--- config.mk ---
export PLATFORM = ihp-sg13g2
export DESIGN_NAME = afifo_rd_ctrl
export DESIGN_NICKNAME = d
export VERILOG_FILES = /design/src/rtl/afifo_rd_ctrl.sv
export SDC_FILE = /design/constraint.sdc
export NUM_CORES = 1
export LEC_CHECK = 0
export BUFFER_PORTS_ARGS = -buffer_cell sg13g2_buf_4
export CORE_MARGIN = 20
export CORE_UTILIZATION = 40
export DETAILED_ROUTE_END_ITERATION = 16
export GPL_TIMING_DRIVEN = 0
export HOLD_SLACK_MARGIN = 0.06
export PLACE_DENSITY = 0.61
export SLEW_MARGIN = 20
export SYNTH_ARGS = -nofsm -noshare
export SYNTH_HDL_FRONTEND = slang
export SYNTH_SLANG_ARGS = --single-unit
--- constraint.sdc ---
create_clock -name rclk -period 2 [get_ports rclk]
set_input_delay 0.3 -clock rclk [delete_from_list [all_inputs] [get_ports rclk]]
set_output_delay 0.3 -clock rclk [all_outputs]
set_load 0.02 [all_outputs]
--- src/rtl/afifo_rd_ctrl.sv ---
// Read-side pointer and flag controller of an asynchronous FIFO.
// Keeps the read pointer in rclk and derives empty, level and underflow from the synced write pointer.
module afifo_rd_ctrl #(
    parameter int unsigned DATA_WIDTH = 8,
    parameter int unsigned ADDR_WIDTH = 4,
    parameter int unsigned AE_THRESH  = 2
) (
    input  logic                  rclk,
    input  logic                  rrst_n,
    input  logic [ADDR_WIDTH:0]   rq2_wptr,
    input  logic                  rd_req,
    input  logic [DATA_WIDTH-1:0] rdata_mem,
    output logic [ADDR_WIDTH-1:0] raddr,
    output logic [ADDR_WIDTH:0]   rptr,
    output logic [DATA_WIDTH-1:0] rdata,
    output logic                  rvalid,
    output logic                  rempty,
    output logic                  ralmost_empty,
    output logic [ADDR_WIDTH:0]   rlevel,
    output logic                  rundf
);

    localparam int unsigned PW = ADDR_WIDTH + 1;
    localparam logic [PW-1:0] AeThresh = PW'(AE_THRESH);

    logic [PW-1:0]         rbin_q, rbin_d;
    logic [PW-1:0]         rptr_q, rptr_d;
    logic [DATA_WIDTH-1:0] rdata_q, rdata_d;
    logic                  rvalid_q, rvalid_d;
    logic                  rempty_q, rempty_d;
    logic                  rae_q, rae_d;
    logic [PW-1:0]         rlevel_q, rlevel_d;
    logic                  rundf_q, rundf_d;

    logic          rd_acc;
    logic [PW-1:0] wbin_s;

    // Gray to binary: each bit is the XOR of all gray bits at or above it.
    always_comb begin
        wbin_s = '0;
        wbin_s[PW-1] = rq2_wptr[PW-1];
        for (int i = int'(PW) - 2; i >= 0; i--) begin
            wbin_s[i] = wbin_s[i+1] ^ rq2_wptr[i];
        end
    end

    always_comb begin
        rd_acc   = rd_req & ~rempty_q;
        rbin_d   = rbin_q + {{ADDR_WIDTH{1'b0}}, rd_acc};
        rptr_d   = rbin_d ^ (rbin_d >> 1);
        rdata_d  = rd_acc ? rdata_mem : rdata_q;
        rvalid_d = rd_acc;
        rundf_d  = rd_req & rempty_q;
        // Flags use the post-read pointer so a final read and a fresh write resolve together.
        rempty_d = (rptr_d == rq2_wptr);
        rlevel_d = wbin_s - rbin_d;
        rae_d    = (rlevel_d <= AeThresh);
    end

    always_ff @(posedge rclk or negedge rrst_n) begin
        if (!rrst_n) begin
            rbin_q   <= '0;
            rptr_q   <= '0;
            rdata_q  <= '0;
            rvalid_q <= 1'b0;
            rempty_q <= 1'b1;
            rae_q    <= 1'b1;
            rlevel_q <= '0;
            rundf_q  <= 1'b0;
        end else begin
            rbin_q   <= rbin_d;
            rptr_q   <= rptr_d;
            rdata_q  <= rdata_d;
            rvalid_q <= rvalid_d;
            rempty_q <= rempty_d;
            rae_q    <= rae_d;
            rlevel_q <= rlevel_d;
            rundf_q  <= rundf_d;
        end
    end

    assign raddr         = rbin_q[ADDR_WIDTH-1:0];
    assign rptr          = rptr_q;
    assign rdata         = rdata_q;
    assign rvalid        = rvalid_q;
    assign rempty        = rempty_q;
    assign ralmost_empty = rae_q;
    assign rlevel        = rlevel_q;
    assign rundf         = rundf_q;

endmodule

After elaboration in Yosys (flattened, before gate mapping)

Cells that the tools add are included.

Memories: 0
Output and inout port bits: 26
Latch bits: 0
Input port bits: 16
RAM bits: 0
ROM bits: 0
Flip-flop bits (word level): 27

$lt $le $gt $ge: 1
Divide/modulo/power cells: 0
Eq/ne operators: 1
Reductions and logical operators: 0
Bitwise logic cells: 8
Add/sub/neg operators: 2
Muxes and demuxes: 0
$mul: 0
Shifts and indexed selects: 0

Operators with widths:

| cell                                                           | number |
|---|---|
| adder 5 x 1 -> 5 bit                                           | 1 |
| == test 5 bit                                                  | 1 |
| less-or-equal comparator 5 x 2 -> 1 bit, second input constant | 1 |
| subtractor 5 bit                                               | 1 |
| bitwise XOR 5 x 4 -> 5 bit                                     | 1 |
| bitwise XOR 1 bit                                              | 4 |
| bitwise AND 1 bit                                              | 2 |
| NOT 1 bit                                                      | 1 |

Longest topological paths before layout

Gate-level depths: netlist of run 1.

Depth after elaboration: 6
Mapped depth: 9

Least setup slack after synthesis of run 1

Ideal clock, no wire load.

Path kind: reg2reg
Start: register rbin_q[0]
End: register rlevel_q[4] (netlist: rlevel[4])
Buffers on the path: 0
Data arrival time: 1.379 ns
Setup time: 0.125 ns
Cell stages (with the launch flop): 9
Path slack: 0.496 ns
Path through: dfrbpq_1 > nand4_1 > xor2_1 > a22oi_1 > and4_1 > o21ai_1 > a21o_1 > mux2_1 > xnor2_1

Word-level cells in the longest chain between the ends: 2

RTL lines:

| element                | line | text |
|---|---|---|
| from (decl)            | 26   | `logic [PW-1:0] rbin_q, rbin_d;` |
| from (signal assigned) | 71   | `rbin_q <= rbin_d;` |
| adder 5 x 1 -> 5 bit   | 49   | `rbin_d = rbin_q + {{ADDR_WIDTH{1'b0}}, rd_acc};` |
| subtractor 5 bit       | 56   | `rlevel_d = wbin_s - rbin_d;` |
| named net rlevel_d[4]  | 32   | `logic [PW-1:0] rlevel_q, rlevel_d;` |
| to (signal assigned)   | 77   | `rlevel_q <= rlevel_d;` |
| to (decl)              | 32   |  |

The timed path passes the listed nets, and every way through them passes these cells.
A chain may end at the register's enable or synchronous reset.

Worst setup path after layout of run 1

Start: register rbin_q[0]
End: register rlevel_q[4] (netlist: rlevel[4])

Word-level cells in the longest chain between the ends: 2

RTL lines:

| element               | line |
|---|---|
| adder 5 x 1 -> 5 bit  | 49 |
| named net rbin_d[3]   | 26 |
| subtractor 5 bit      | 56 |
| named net rlevel_d[4] | 32 |

The timed path passes the listed nets, and every way through them passes these cells.

==> report_table.html, run 1 <==
<table>
<tr><th>Metric</th><th>Value</th></tr>
<tr><th colspan="2">Power and ir drop</th></tr>
<tr><td>Switch share</td><td>31.57%</td></tr>
<tr><td>Switching power</td><td>0.7469 mW</td></tr>
<tr><td>Sequential group share of total power</td><td>~45%</td></tr>
<tr><td>Worst supply voltage drop on vdd</td><td>0.006386 V</td></tr>
<tr><td>Total power density per cell area</td><td>approximately 700 nW/um2</td></tr>
<tr><td>Overall power consumption</td><td>2.366 mW</td></tr>
<tr><td>Clock Power Share</td><td>8.7%</td></tr>
<tr><td>Leakage power</td><td>197.6 nW</td></tr>
<tr><td>Comb power frac</td><td>a little under half</td></tr>
<tr><td>Cell internal pwr</td><td>1.619 mW</td></tr>
<tr><th colspan="2">Die</th></tr>
<tr><td>Die Ht</td><td>120.9 um</td></tr>
<tr><td>Standard-cell row count</td><td>20</td></tr>
<tr><td>Number of tap cells added at floorplan</td><td>0</td></tr>
<tr><td>Initial Utilization</td><td>42.98%</td></tr>
<tr><td>I/O pin count</td><td>42</td></tr>
<tr><td>Die Area</td><td>14620 um2</td></tr>
<tr><td>Core region area</td><td>6096 um2</td></tr>
<tr><td>Die extent in x</td><td>120.9 um</td></tr>
<tr><th colspan="2">Synthesis</th></tr>
<tr><td>Number of instances in the synthesized netlist</td><td>145</td></tr>
<tr><td>Sequential cell area fraction in the yosys report</td><td>48.62%</td></tr>
<tr><td>Syn Area/Cell</td><td>between 15 and 20 um2</td></tr>
<tr><td>Yosys top cell area share</td><td>48.62%</td></tr>
<tr><td>Warnings, synthesis</td><td>1</td></tr>
<tr><td>Cell type contributing the most total cell area after synthesis</td><td>sg13g2_dfrbpq_1</td></tr>
<tr><td>Post-synthesis instance area</td><td>2620 um2</td></tr>
<tr><td>Syn_nets</td><td>161</td></tr>
<tr><td>Unique masters post-synth</td><td>24</td></tr>
<tr><td>Register bit total from synthesis</td><td>26</td></tr>
<tr><td>Top cells by area in the synthesized netlist</td><td>sg13g2_dfrbpq_1, sg13g2_xnor2_1, sg13g2_mux2_1</td></tr>
<tr><th colspan="2">Timing</th></tr>
<tr><td>Final count of pins violating max slew</td><td>0</td></tr>
<tr><td>Max-fanout violation count</td><td>0</td></tr>
<tr><td>Relative slew slack</td><td>87.70%</td></tr>
<tr><td>Fmax</td><td>0.5854 GHz</td></tr>
<tr><td>Clock period minus final worst setup slack</td><td>1.708 ns</td></tr>
<tr><td>Hold Fails Final Rpt</td><td>0</td></tr>
<tr><td>Setup Total Neg Slack</td><td>0 ns</td></tr>
<tr><td>Final setup viols</td><td>0</td></tr>
<tr><td>Final critical-path share of the clock period</td><td>85.41%</td></tr>
<tr><td>Clock Skews</td><td>0.001432 ns</td></tr>
<tr><td>Least-Margin Pin Slew</td><td>approximately 0.31 ns</td></tr>
<tr><td>Setup repair after global routing missed its margin</td><td>false</td></tr>
<tr><td>Hold slack</td><td>~0.26 ns</td></tr>
<tr><th colspan="2">Routing</th></tr>
<tr><td>DRC violation total after the first TritonRoute iteration</td><td>60</td></tr>
<tr><td>Detail-routed via count per cell</td><td>approximately 5.8</td></tr>
<tr><td>First drt pass iteration count</td><td>4</td></tr>
<tr><td>ANT nets after route</td><td>0</td></tr>
<tr><td># DRC</td><td>0</td></tr>
<tr><td>Total number of vias</td><td>about 1.1k</td></tr>
<tr><td>Routed wire per std cell</td><td>about 26 um</td></tr>
<tr><td>Total wire length after detailed routing</td><td>5043 um</td></tr>
<tr><th colspan="2">Place</th></tr>
<tr><td>Number of buffer cells added on primary ports</td><td>37</td></tr>
<tr><td>Weighted congestion reported at the end of routability-driven placement</td><td>0.4814</td></tr>
<tr><td>Half-perimeter wire length of the detailed placement result</td><td>3997 um</td></tr>
<tr><td>Placed instance count</td><td>~190</td></tr>
<tr><td>Post-detailed-placement cell area</td><td>about 3200 um2</td></tr>
<tr><th colspan="2">Setup path</th></tr>
<tr><td>Cells on worst reg2reg path</td><td>9</td></tr>
<tr><td>Type of the setup path with the least slack</td><td>reg2reg</td></tr>
<tr><td>Worst stage delay on the critical path</td><td>0.26 ns</td></tr>
<tr><td>Data arrival, critical path</td><td>between 1.5 and 2 ns</td></tr>
<tr><td>Register-to-register setup slack</td><td>0.29 ns</td></tr>
<tr><td>Cell-by-cell trace of the critical path</td><td>nand3_1 &gt; nor2_1 &gt; nand2_1 &gt; xor2_1 &gt; inv_2 &gt; nor3_1 &gt; o21ai_1 &gt; mux2_1 &gt; xnor2_1</td></tr>
<tr><td>Endpoint of the worst-slack reg-to-reg timing path</td><td>rlevel[4]</td></tr>
<tr><td>Max FO, Critical Path</td><td>7</td></tr>
<tr><td>CP startpoint kind</td><td>flip-flop</td></tr>
<tr><td>Element type at the critical path end</td><td>flip-flop</td></tr>
<tr><td>Worst flop-to-flop path startpoint</td><td>rbin_q[0]</td></tr>
<tr><td>Data required time of the critical path</td><td>roughly 2.1 ns</td></tr>
<tr><td>Master of the slowest instance on the critical path</td><td>sg13g2_dfrbpq_1</td></tr>
<tr><th colspan="2">Global routing</th></tr>
<tr><td>Number of global-route vias before repair</td><td>1092</td></tr>
<tr><td>Gr ovfl total</td><td>0</td></tr>
<tr><td>Wire length of the first global-routing pass</td><td>between 7000 and 8000 um</td></tr>
<tr><td>Overall Global Routing Usage</td><td>4.883%</td></tr>
<tr><td>Number of antenna violations at the first check in global routing</td><td>0</td></tr>
<tr><td>Largest net degree at the start of global routing</td><td>9</td></tr>
<tr><th colspan="2">Hold path</th></tr>
<tr><td>Type of the most critical hold path</td><td>in2reg</td></tr>
<tr><td>Endpoint, Worst Hold</td><td>rundf</td></tr>
<tr><td>Startpoint of the tightest hold check path</td><td>rd_req</td></tr>
<tr><td>Cell depth of the worst min-delay path</td><td>2</td></tr>
<tr><th colspan="2">CTS</th></tr>
<tr><td>Resized Gates After CTS</td><td>0</td></tr>
<tr><td>Skew-Pair Late Insertion Delay</td><td>0.20 ns</td></tr>
<tr><td>Number of buffers inserted for hold repair after clock tree synthesis</td><td>0</td></tr>
<tr><td>Count of clock tree sinks</td><td>26</td></tr>
<tr><td>Depth of the CTS H-tree</td><td>2</td></tr>
<tr><td>Cell at the root of the clock tree</td><td>sg13g2_buf_4</td></tr>
<tr><td>Number of buffers added by the clock tree synthesis step</td><td>5</td></tr>
<tr><td>Worst-case clock buffer depth</td><td>2</td></tr>
<tr><td>Total setup buffers inserted after CTS</td><td>0</td></tr>
<tr><td>Reg clk slew, reported paths</td><td>0.05 ns</td></tr>
<tr><td>Clock tree from TritonCTS</td><td>done</td></tr>
<tr><th colspan="2">Cells and area</th></tr>
<tr><td>Area of all placed cells without fillers</td><td>3291 um2</td></tr>
<tr><td>Layout Nets</td><td>212</td></tr>
<tr><td>Fraction of layout instances using a drive strength above 1</td><td>between 20% and 30%</td></tr>
<tr><td>Count of non-filler cells in the finished layout</td><td>~200</td></tr>
<tr><td>Most frequent cells in the layout</td><td>sg13g2_buf_4, sg13g2_dfrbpq_1, sg13g2_xnor2_1</td></tr>
<tr><td>Most frequent standard cell in the layout excluding fill and tap cells</td><td>sg13g2_buf_4</td></tr>
<tr><td>Final antenna diode count</td><td>0</td></tr>
<tr><td>Area growth from synthesis to layout</td><td>25.62%</td></tr>
<tr><th colspan="2">Flow run</th></tr>
<tr><td>Maximum capacitance violations</td><td>0</td></tr>
<tr><th colspan="2">Status</th></tr>
<tr><td>Result of the run</td><td>finished clean</td></tr>
</table>
[state kept, by name, summed over array words and instances (netlist names)]
signal / count
rlevel: 5
ralmost_empty: 1
rempty: 1
rundf: 1
rptr: 4
rdata: 8
rvalid: 1
rbin_q: 5
[worst max-delay path, delay by kind of cell (launching register included)]
| family | cells | cell delay [ns] |
|---|---|---|
| AOI/OAI and AO/OA | 1 | 0.10 |
| xor gates and xnor gates | 2 | 0.34 |
| buffers and inverters | 1 | 0.13 |
| muxes | 1 | 0.14 |
| and+or+nand+nor | 4 | 0.62 |
| DFF | 1 | 0.26 |
[stage by stage]
stage	setup slack (ns)	util, %
2_1_floorplan	0.4962	-
3_3_place_gp	0.2612	51.79
3_5_place_dp	0.2196	52.62
4_1_cts	0.3021	53.99
5_1_grt	0.1404	53.99
6_report	0.2919	53.99
[logic make-up (layout without fill, tap and decap cells)]
family	Yosys count	in the layout	synth area share, %
simple gates	42	42	13.64
flops	26	26	48.62
compound gates	21	21	8.027
mux	11	11	9.142
buf+inv	18	69	5.610
xor+xnor	27	27	14.96
[power groups by stage]
stage               registers, mW  clock network, mW  logic, mW
finish                       1.07              0.207       1.09
global route                 1.08              0.230       1.20
CTS                          1.07              0.212       1.11
detailed placement           1.07                  0       1.10
global placement             1.07                  0       1.07
floorplan                    1.16                  0      0.615
[worst max-delay path by stage]
stage / start / endpoint / slack, ns
floorplan: rbin_q[0] / rlevel[4] / 0.50
global placement: rd_req / rlevel[4] / 0.26
detailed placement: rd_req / rlevel[4] / 0.22
CTS: rbin_q[0] / rlevel[4] / 0.30
global route: rbin_q[0] / rlevel[4] / 0.14
finish: rbin_q[0] / rlevel[4] / 0.29
[final cells by class]
class / count / area, um2
sequential: 26 / 1274
fill: 342 / 2805
timing repair buffer: 44 / 587.9
clock inverter: 2 / 10.89
clock buffer: 5 / 72.58
inverter: 11 / 61.69
multi-input combinational: 101 / 1199
buffer: 7 / 85.28
[synth_stat cells]
| master | n |
|---|---|
| sg13g2_inv_1 | 10 |
| sg13g2_o21ai_1 | 10 |
| sg13g2_nand4_1 | 2 |
| sg13g2_nor2_1 | 13 |
| sg13g2_dfrbpq_1 | 26 |
| sg13g2_nor3_1 | 5 |
| sg13g2_xor2_1 | 7 |
| sg13g2_and4_1 | 1 |
| sg13g2_a21o_1 | 3 |
| sg13g2_mux4_1 | 2 |
| sg13g2_a21oi_1 | 3 |
| sg13g2_nand2b_1 | 4 |
| sg13g2_buf_8 | 2 |
| sg13g2_or2_2 | 1 |
| sg13g2_and2_1 | 3 |
| sg13g2_a22oi_1 | 5 |
| sg13g2_buf_2 | 1 |
| sg13g2_buf_1 | 4 |
| sg13g2_nand2_1 | 6 |
| sg13g2_xnor2_1 | 20 |
| sg13g2_inv_2 | 1 |
| sg13g2_nand3_1 | 6 |
| sg13g2_mux2_1 | 9 |
| sg13g2_nor2b_1 | 1 |
[per-layer routing]
layer / up-vias / global-route usage [%] / wire, um / share of wire [%]
Metal1: 605 / - / - / -
Metal2: 512 / 13.53 / 2879 / 57
Metal3: 14 / 6.855 / 2108 / 42
Metal4: 0 / 0 / 55 / 1.1
Metal5: - / 0 / 0 / 0
Power figures use the tool's default switching activity.
==> inputs of run 2 (changes only) <==
PLACE_DENSITY = not set   (was 0.61)
==> run 2 against run 1 <==
Effect of this change: clock power fell by 2%; setup slack better by 0.037 ns; largest power group unchanged; flip-flop and latch count unchanged; final area is 0.22% lower; largest cell class unchanged.
==> report_table.html, run 2 (same netlist as run 1, synthesis figures left out) <==
<table>
<tr><th>Metric</th><th>Value</th></tr>
<tr><th colspan="2">Setup path</th></tr>
<tr><td>Max FO, Critical Path</td><td>7 (unchanged)</td></tr>
<tr><td>Master of the slowest instance on the critical path</td><td>sg13g2_dfrbpq_1</td></tr>
<tr><td>Cells on worst reg2reg path</td><td>8 (-1)</td></tr>
<tr><td>Register-to-register setup slack</td><td>0.33 ns (+0.04 ns)</td></tr>
<tr><td>Worst flop-to-flop path startpoint</td><td>rbin_q[0]</td></tr>
<tr><td>Worst stage delay on the critical path</td><td>0.26 ns (about the same)</td></tr>
<tr><td>Element type at the critical path end</td><td>flip-flop</td></tr>
<tr><td>Type of the setup path with the least slack</td><td>reg2reg</td></tr>
<tr><td>Data arrival, critical path</td><td>1.75 ns (-0.04 ns)</td></tr>
<tr><td>Endpoint of the worst-slack reg-to-reg timing path</td><td>rlevel[4]</td></tr>
<tr><td>Cell-by-cell trace of the critical path</td><td>nand4_1 &gt; xor2_1 &gt; a22oi_1 &gt; and4_1 &gt; o21ai_1 &gt; a21o_1 &gt; mux2_1 &gt; xnor2_1</td></tr>
<tr><td>CP startpoint kind</td><td>flip-flop</td></tr>
<tr><td>Data required time of the critical path</td><td>2.08 ns (about the same)</td></tr>
<tr><th colspan="2">Timing</th></tr>
<tr><td>Setup repair after global routing missed its margin</td><td>false</td></tr>
<tr><td>Hold Fails Final Rpt</td><td>0 (unchanged)</td></tr>
<tr><td>Final count of pins violating max slew</td><td>0 (unchanged)</td></tr>
<tr><td>Least-Margin Pin Slew</td><td>0.3022 ns (-0.006314 ns)</td></tr>
<tr><td>Clock period minus final worst setup slack</td><td>1.671 ns (-0.03739 ns)</td></tr>
<tr><td>Setup Total Neg Slack</td><td>0 ns (unchanged)</td></tr>
<tr><td>Relative slew slack</td><td>87.95% (+0.25 points)</td></tr>
<tr><td>Clock Skews</td><td>0.003737 ns (+0.002305 ns)</td></tr>
<tr><td>Final setup viols</td><td>0 (unchanged)</td></tr>
<tr><td>Fmax</td><td>0.5985 GHz (+2.2%)</td></tr>
<tr><td>Max-fanout violation count</td><td>0 (unchanged)</td></tr>
<tr><td>Final critical-path share of the clock period</td><td>83.54% (-1.9 points)</td></tr>
<tr><th colspan="2">Die</th></tr>
<tr><td>Die extent in x</td><td>120.9 um (unchanged)</td></tr>
<tr><td>Initial Utilization</td><td>42.98% (unchanged)</td></tr>
<tr><td>Standard-cell row count</td><td>20 (unchanged)</td></tr>
<tr><td>Core region area</td><td>6096 um2 (unchanged)</td></tr>
<tr><td>Die Ht</td><td>120.9 um (unchanged)</td></tr>
<tr><td>Number of tap cells added at floorplan</td><td>0 (unchanged)</td></tr>
<tr><td>Die Area</td><td>14620 um2 (unchanged)</td></tr>
<tr><td>I/O pin count</td><td>42 (unchanged)</td></tr>
<tr><th colspan="2">Place</th></tr>
<tr><td>Half-perimeter wire length of the detailed placement result</td><td>3976 um (-0.52%)</td></tr>
<tr><td>Weighted congestion reported at the end of routability-driven placement</td><td>0.4934 (+2.5%)</td></tr>
<tr><td>Post-detailed-placement cell area</td><td>3201 um2 (-0.23%)</td></tr>
<tr><td>Number of buffer cells added on primary ports</td><td>37 (unchanged)</td></tr>
<tr><th colspan="2">CTS</th></tr>
<tr><td>Skew-Pair Late Insertion Delay</td><td>0.20 ns (about the same)</td></tr>
<tr><td>Worst-case clock buffer depth</td><td>2 (unchanged)</td></tr>
<tr><td>Cell at the root of the clock tree</td><td>sg13g2_buf_4</td></tr>
<tr><td>Total setup buffers inserted after CTS</td><td>0 (unchanged)</td></tr>
<tr><td>Count of clock tree sinks</td><td>26 (unchanged)</td></tr>
<tr><td>Resized Gates After CTS</td><td>0 (unchanged)</td></tr>
<tr><td>Number of buffers added by the clock tree synthesis step</td><td>5 (unchanged)</td></tr>
<tr><td>Clock tree from TritonCTS</td><td>done</td></tr>
<tr><td>Depth of the CTS H-tree</td><td>2 (unchanged)</td></tr>
<tr><td>Reg clk slew, reported paths</td><td>0.05 ns (about the same)</td></tr>
<tr><td>Number of buffers inserted for hold repair after clock tree synthesis</td><td>0 (unchanged)</td></tr>
<tr><th colspan="2">Cells and area</th></tr>
<tr><td>Area growth from synthesis to layout</td><td>25.35%</td></tr>
<tr><td>Most frequent cells in the layout</td><td>sg13g2_buf_4, sg13g2_dfrbpq_1, sg13g2_xnor2_1</td></tr>
<tr><td>Most frequent standard cell in the layout excluding fill and tap cells</td><td>sg13g2_buf_4</td></tr>
<tr><td>Flip-flop count of the largest register, all copies and words added</td><td>8 (unchanged)</td></tr>
<tr><td>Final antenna diode count</td><td>0 (unchanged)</td></tr>
<tr><td>Area of all placed cells without fillers</td><td>3284 um2 (-0.22%)</td></tr>
<tr><td>Layout Nets</td><td>211 (-0.47%)</td></tr>
<tr><td>Fraction of layout instances using a drive strength above 1</td><td>24.10% (+0.12 points)</td></tr>
<tr><th colspan="2">Status</th></tr>
<tr><td>Result of the run</td><td>finished clean</td></tr>
<tr><th colspan="2">Global routing</th></tr>
<tr><td>Overall Global Routing Usage</td><td>4.661% (-0.22 points)</td></tr>
<tr><td>Number of global-route vias before repair</td><td>1126 (+3.1%)</td></tr>
<tr><td>Number of antenna violations at the first check in global routing</td><td>0 (unchanged)</td></tr>
<tr><td>Wire length of the first global-routing pass</td><td>7430 um (-2.0%)</td></tr>
<tr><td>Gr ovfl total</td><td>0 (unchanged)</td></tr>
<tr><td>Largest net degree at the start of global routing</td><td>9 (unchanged)</td></tr>
<tr><th colspan="2">Routing</th></tr>
<tr><td>First drt pass iteration count</td><td>4 (unchanged)</td></tr>
<tr><td>DRC violation total after the first TritonRoute iteration</td><td>58 (-3.3%)</td></tr>
<tr><td>Detail-routed via count per cell</td><td>5.779 (+0.16%)</td></tr>
<tr><td>ANT nets after route</td><td>0 (unchanged)</td></tr>
<tr><td>Total wire length after detailed routing</td><td>4780 um (-5.2%)</td></tr>
<tr><td>Routed wire per std cell</td><td>24.51 um (-4.7%)</td></tr>
<tr><td># DRC</td><td>0 (unchanged)</td></tr>
<tr><td>Total number of vias</td><td>1127 (-0.35%)</td></tr>
<tr><th colspan="2">Hold path</th></tr>
<tr><td>Cell depth of the worst min-delay path</td><td>2 (unchanged)</td></tr>
<tr><td>Startpoint of the tightest hold check path</td><td>rd_req</td></tr>
<tr><td>Type of the most critical hold path</td><td>in2reg</td></tr>
<tr><td>Endpoint, Worst Hold</td><td>rundf</td></tr>
<tr><th colspan="2">Power and ir drop</th></tr>
<tr><td>Total power density per cell area</td><td>716.5 nW/um2 (-0.34%)</td></tr>
<tr><td>Worst supply voltage drop on vdd</td><td>0.003792 V (-41%)</td></tr>
<tr><td>Leakage power</td><td>198.6 nW (+0.54%)</td></tr>
<tr><th colspan="2">Flow run</th></tr>
<tr><td>Maximum capacitance violations</td><td>0 (unchanged)</td></tr>
</table>
-- run 2: cell types whose count changed in the layout (fill, tap and decap cells not counted) --
cell / previous run / this run
sg13g2_buf_1: 11 / 10
-- run 2: worst max-delay path: cells and delay by family, from the launching register on --
kind                      cells  cell delay, ns
AOI/OAI and AO/OA             3            0.37
xor gates and xnor gates      2            0.34
DFF                           1            0.26
muxes                         1            0.12
and+or+nand+nor               2            0.47
-- run 2: how the worst max path moves through the flow --
| stage | from | endpoint | slack, ns | cells past startpoint |
|---|---|---|---|---|
| after detailed placement | rd_req | rlevel[4] | 0.21 | 9 |
| after global routing | rbin_q[0] | rlevel[4] | 0.20 | 8 |
| after CTS | rbin_q[0] | rlevel[4] | 0.33 | 8 |
| after floorplan | rbin_q[0] | rlevel[4] | 0.50 | 8 |
| final | rbin_q[0] | rlevel[4] | 0.33 | 8 |
| after global placement | rd_req | rlevel[4] | 0.27 | 9 |
-- run 2: area by class of cell --
type | instances | area [um2]
plain buffers | 7 | 85.28
flip-flops and latches | 26 | 1274
fillers | 339 | 2812
inverters | 11 | 61.69
multi-input cells | 101 | 1199
clock buffers | 5 | 72.58
repair buffers | 43 | 580.6
clock inverters | 2 | 10.89
-- run 2: report_power, final --
group | internal, mW | switching [mW] | total [mW]
Sequential | 0.985 | 0.0815 | 1.07
Combinational | 0.538 | 0.545 | 1.08
Clock | 0.0954 | 0.107 | 0.203
Total | 1.62 | 0.734 | 2.35
-- run 2: metal layers --
| layer | GRT usage [%] | wire (um) |
|---|---|---|
| Metal2 | 12.04 | 2649 |
| Metal4 | 0 | 59 |
| Metal3 | 7.205 | 2072 |
| Metal5 | 0 | 0 |
-- run 2: per-stage QoR --
step           instances  hold slack (ns)  worst slack, ns  power, mW  util, %
6_report             195           0.2683           0.3293      2.353    53.87
5_1_grt              195           0.2474           0.1958      2.487    53.87
4_1_cts              195           0.2591           0.3286      2.377    53.87
3_5_place_dp         188           0.2897           0.2091      2.168    52.50
3_3_place_gp         182           0.2789           0.2709      2.135    51.79
2_1_floorplan        145           0.2625           0.4962      1.779        -
==> inputs of run 3 (changes only) <==
PLACE_DENSITY = 0.66   (was not set)
clock period = 1.5 ns   (was 2 ns; I/O delays follow)
==> run 3 against run 2 <==
Effect of this change: non-clock buffer count increased by 15; hold slack got worse by 0.082 ns; sequential share of layout area decreased by 1.5 points; die area unchanged; largest power group unchanged; largest cell class unchanged; sequential power increased by 33%; wire length increased by 6.1%; register-to-register slack got worse by 0.28 ns; via count increased by 5.7%; clock power increased by 39%; flip-flop and latch count unchanged; clock skew increased by 0.0010 ns; setup slack got worse by 0.28 ns.
==> report_table.html, run 3 (same netlist as run 1, synthesis figures left out) <==
<table>
<tr><th>Metric</th><th>Value</th></tr>
<tr><th colspan="2">Setup path</th></tr>
<tr><td>CP startpoint kind</td><td>flip-flop</td></tr>
<tr><td>Data required time of the critical path</td><td>1.58 ns (-0.50 ns)</td></tr>
<tr><td>Master of the slowest instance on the critical path</td><td>sg13g2_dfrbpq_2</td></tr>
<tr><td>Cell-by-cell trace of the critical path</td><td>nand3_1 &gt; buf_4 &gt; xnor2_1 &gt; a22oi_1 &gt; and4_2 &gt; o21ai_1 &gt; a21o_1 &gt; mux2_1 &gt; xnor2_1</td></tr>
<tr><td>Worst stage delay on the critical path</td><td>0.21 ns (-0.05 ns)</td></tr>
<tr><td>Type of the setup path with the least slack</td><td>reg2reg</td></tr>
<tr><td>Register-to-register setup slack</td><td>0.05 ns (-0.28 ns)</td></tr>
<tr><td>Max FO, Critical Path</td><td>5 (-2)</td></tr>
<tr><td>Element type at the critical path end</td><td>flip-flop</td></tr>
<tr><td>Total buffers and inverters traversed by the critical path</td><td>1 (+1)</td></tr>
<tr><td>Cell occurring most often along the worst timing path</td><td>sg13g2_xnor2_1</td></tr>
<tr><td>Data arrival, critical path</td><td>1.53 ns (-0.22 ns)</td></tr>
<tr><td>Top cell family by delay on the critical path</td><td>compound AO/OA/AOI/OAI gates</td></tr>
<tr><th colspan="2">CTS</th></tr>
<tr><td>Number of buffers added by the clock tree synthesis step</td><td>5 (unchanged)</td></tr>
<tr><td>Skew-Pair Late Insertion Delay</td><td>0.20 ns (about the same)</td></tr>
<tr><td>Depth of the CTS H-tree</td><td>2 (unchanged)</td></tr>
<tr><td>Cell at the root of the clock tree</td><td>sg13g2_buf_4</td></tr>
<tr><td>Worst-case clock buffer depth</td><td>2 (unchanged)</td></tr>
<tr><td>Clock tree from TritonCTS</td><td>done</td></tr>
<tr><td>Count of clock tree sinks</td><td>26 (unchanged)</td></tr>
<tr><td>Reg clk slew, reported paths</td><td>0.05 ns (about the same)</td></tr>
<tr><th colspan="2">Cells and area</th></tr>
<tr><td>Most frequent standard cell in the layout excluding fill and tap cells</td><td>sg13g2_buf_4</td></tr>
<tr><td>Final core utilization</td><td>56.34% (+2.5 points)</td></tr>
<tr><td>Area of all placed cells without fillers</td><td>3435 um2 (+4.6%)</td></tr>
<tr><td>Layout Nets</td><td>226 (+7.1%)</td></tr>
<tr><td>Count of fill cells added during filler insertion</td><td>341 (+0.59%)</td></tr>
<tr><td>Area growth from synthesis to layout</td><td>31.09%</td></tr>
<tr><td>Most frequent cells in the layout</td><td>sg13g2_buf_4, sg13g2_dfrbpq_1, sg13g2_buf_1</td></tr>
<tr><td>Flip-flop count of the largest register, all copies and words added</td><td>8 (unchanged)</td></tr>
<tr><td>Count of non-filler cells in the finished layout</td><td>211 (+8.2%)</td></tr>
<tr><td>Fraction of layout instances using a drive strength above 1</td><td>27.49% (+3.4 points)</td></tr>
<tr><td>Final antenna diode count</td><td>0 (unchanged)</td></tr>
<tr><th colspan="2">Global routing</th></tr>
<tr><td>GRT Metal4 Usage</td><td>0% (unchanged)</td></tr>
<tr><td>Gr ovfl total</td><td>0 (unchanged)</td></tr>
<tr><td>Number of global-route vias before repair</td><td>1197 (+6.3%)</td></tr>
<tr><td>Overall Global Routing Usage</td><td>4.983% (+0.32 points)</td></tr>
<tr><td>Largest net degree at the start of global routing</td><td>9 (unchanged)</td></tr>
<tr><td>Global route hottest layer</td><td>Metal2</td></tr>
<tr><td>Wire length of the first global-routing pass</td><td>7869 um (+5.9%)</td></tr>
<tr><td>Number of antenna violations at the first check in global routing</td><td>0 (unchanged)</td></tr>
<tr><td>Metal3 global-route usage</td><td>7.130% (-0.075 points)</td></tr>
<tr><td>GR Metal2 Demand/Resource</td><td>13.62% (+1.6 points)</td></tr>
<tr><th colspan="2">Place</th></tr>
<tr><td>Number of buffer cells added on primary ports</td><td>37 (unchanged)</td></tr>
<tr><td>Half-perimeter wire length of the detailed placement result</td><td>3966 um (-0.24%)</td></tr>
<tr><td>Weighted congestion reported at the end of routability-driven placement</td><td>0.4762 (-3.5%)</td></tr>
<tr><td>Setup WS pre-CTS</td><td>-0.2040 ns (-0.4131 ns)</td></tr>
<tr><td>Placed instance count</td><td>188 (unchanged)</td></tr>
<tr><td>Post-detailed-placement cell area</td><td>3202 um2 (about the same)</td></tr>
<tr><th colspan="2">Routing</th></tr>
<tr><td>DRC violation total after the first TritonRoute iteration</td><td>75 (+29%)</td></tr>
<tr><td># DRC</td><td>0 (unchanged)</td></tr>
<tr><td>Detail-routed via count per cell</td><td>5.645 (-2.3%)</td></tr>
<tr><td>First drt pass iteration count</td><td>4 (unchanged)</td></tr>
<tr><td>Routed wire per std cell</td><td>24.03 um (-2.0%)</td></tr>
<tr><td>Total number of vias</td><td>1191 (+5.7%)</td></tr>
<tr><td>Total wire length after detailed routing</td><td>5070 um (+6.1%)</td></tr>
<tr><td>ANT nets after route</td><td>0 (unchanged)</td></tr>
<tr><th colspan="2">Die</th></tr>
<tr><td>Number of tap cells added at floorplan</td><td>0 (unchanged)</td></tr>
<tr><td>Initial Utilization</td><td>42.98% (unchanged)</td></tr>
<tr><td>Die Area</td><td>14620 um2 (unchanged)</td></tr>
<tr><td>Die extent in x</td><td>120.9 um (unchanged)</td></tr>
<tr><td>Die Ht</td><td>120.9 um (unchanged)</td></tr>
<tr><td>Core region area</td><td>6096 um2 (unchanged)</td></tr>
<tr><td>I/O pin count</td><td>42 (unchanged)</td></tr>
<tr><td>Standard-cell row count</td><td>20 (unchanged)</td></tr>
<tr><th colspan="2">Timing</th></tr>
<tr><td>Final setup viols</td><td>0 (unchanged)</td></tr>
<tr><td>Max-fanout violation count</td><td>0 (unchanged)</td></tr>
<tr><td>Final count of pins violating max slew</td><td>0 (unchanged)</td></tr>
<tr><td>Relative slew slack</td><td>90.23% (+2.3 points)</td></tr>
<tr><td>Fmax</td><td>0.6891 GHz (+15%)</td></tr>
<tr><td>Clock period minus final worst setup slack</td><td>1.451 ns (-0.2196 ns)</td></tr>
<tr><td>Clock Skews</td><td>0.004733 ns (+0.0009968 ns)</td></tr>
<tr><td>Setup repair after global routing missed its margin</td><td>true</td></tr>
<tr><td>Hold slack</td><td>0.1866 ns (-0.08173 ns)</td></tr>
<tr><td>Least-Margin Pin Slew</td><td>0.2451 ns (-0.05711 ns)</td></tr>
<tr><td>Setup Total Neg Slack</td><td>0 ns (unchanged)</td></tr>
<tr><td>Final worst slack</td><td>0.04889 ns (-0.2804 ns)</td></tr>
<tr><td>Hold Fails Final Rpt</td><td>0 (unchanged)</td></tr>
<tr><td>Final critical-path share of the clock period</td><td>96.74% (+13 points)</td></tr>
<tr><th colspan="2">Power and ir drop</th></tr>
<tr><td>Worst supply voltage drop on vdd</td><td>0.005875 V (+55%)</td></tr>
<tr><td>Leakage power</td><td>189.1 nW (-4.8%)</td></tr>
<tr><td>Overall power consumption</td><td>3.300 mW (+40%)</td></tr>
<tr><td>Total power density per cell area</td><td>960.7 nW/um2 (+34%)</td></tr>
<tr><th colspan="2">Flow run</th></tr>
<tr><td>Maximum capacitance violations</td><td>0 (unchanged)</td></tr>
<tr><th colspan="2">Status</th></tr>
<tr><td>Result of the run</td><td>finished clean</td></tr>
<tr><th colspan="2">Hold path</th></tr>
<tr><td>Type of the most critical hold path</td><td>in2reg</td></tr>
</table>
==> run 3: what timing repair did <==
item,CTS,global route
gates resized for setup,1,7
setup buffers,6,9
pin swaps,3,10
hold buffers,0,0
endpoints found under the setup margin,3,3
==> run 3: layout make-up <==
cell class | count | area [um2] | area share, %
plain buffers | 7 | 85.28 | 2.483
clock buffers | 6 | 79.83 | 2.324
clock inverters | 2 | 10.89 | 0.3170
inverters | 11 | 61.69 | 1.796
multi-input cells | 101 | 1216 | 35.39
flip-flops and latches | 26 | 1279 | 37.24
repair buffers | 58 | 702.2 | 20.44
==> run 3: worst register-to-register path, delay by kind of cell, from the launching register on <==
kind,cells,stage delay [ns]
AOI/OAI and AO/OA,3,0.35
buffers and inverters,1,0.10
muxes,1,0.13
DFF,1,0.21
xor gates and xnor gates,2,0.24
and+or+nand+nor,2,0.31
==> run 3: power breakdown <==
group | internal [mW] | switching (mW)
clock network | 0.135 | 0.147
registers | 1.32 | 0.0959
logic | 0.803 | 0.800
total | 2.26 | 1.04
==> run 3: final timing paths <==
path                       cells past startpoint   start        end
hold / removal                                 2  rd_req      rundf
max in group asynchronous                      4  rrst_n   rdata[2]
setup reg to reg                               9  rempty  rlevel[4]
setup / recovery                               9  rempty  rlevel[4]
min in group asynchronous                      2  rrst_n    rptr[1]
hold reg to reg                                1  rempty      rundf
==> run 3: per-layer routing <==
layer   routed length (um)  vias to the layer above
Metal5                   0                        -
Metal3                2130                       31
Metal2                2778                      522
Metal1                   -                      638
Metal4                 162                        0
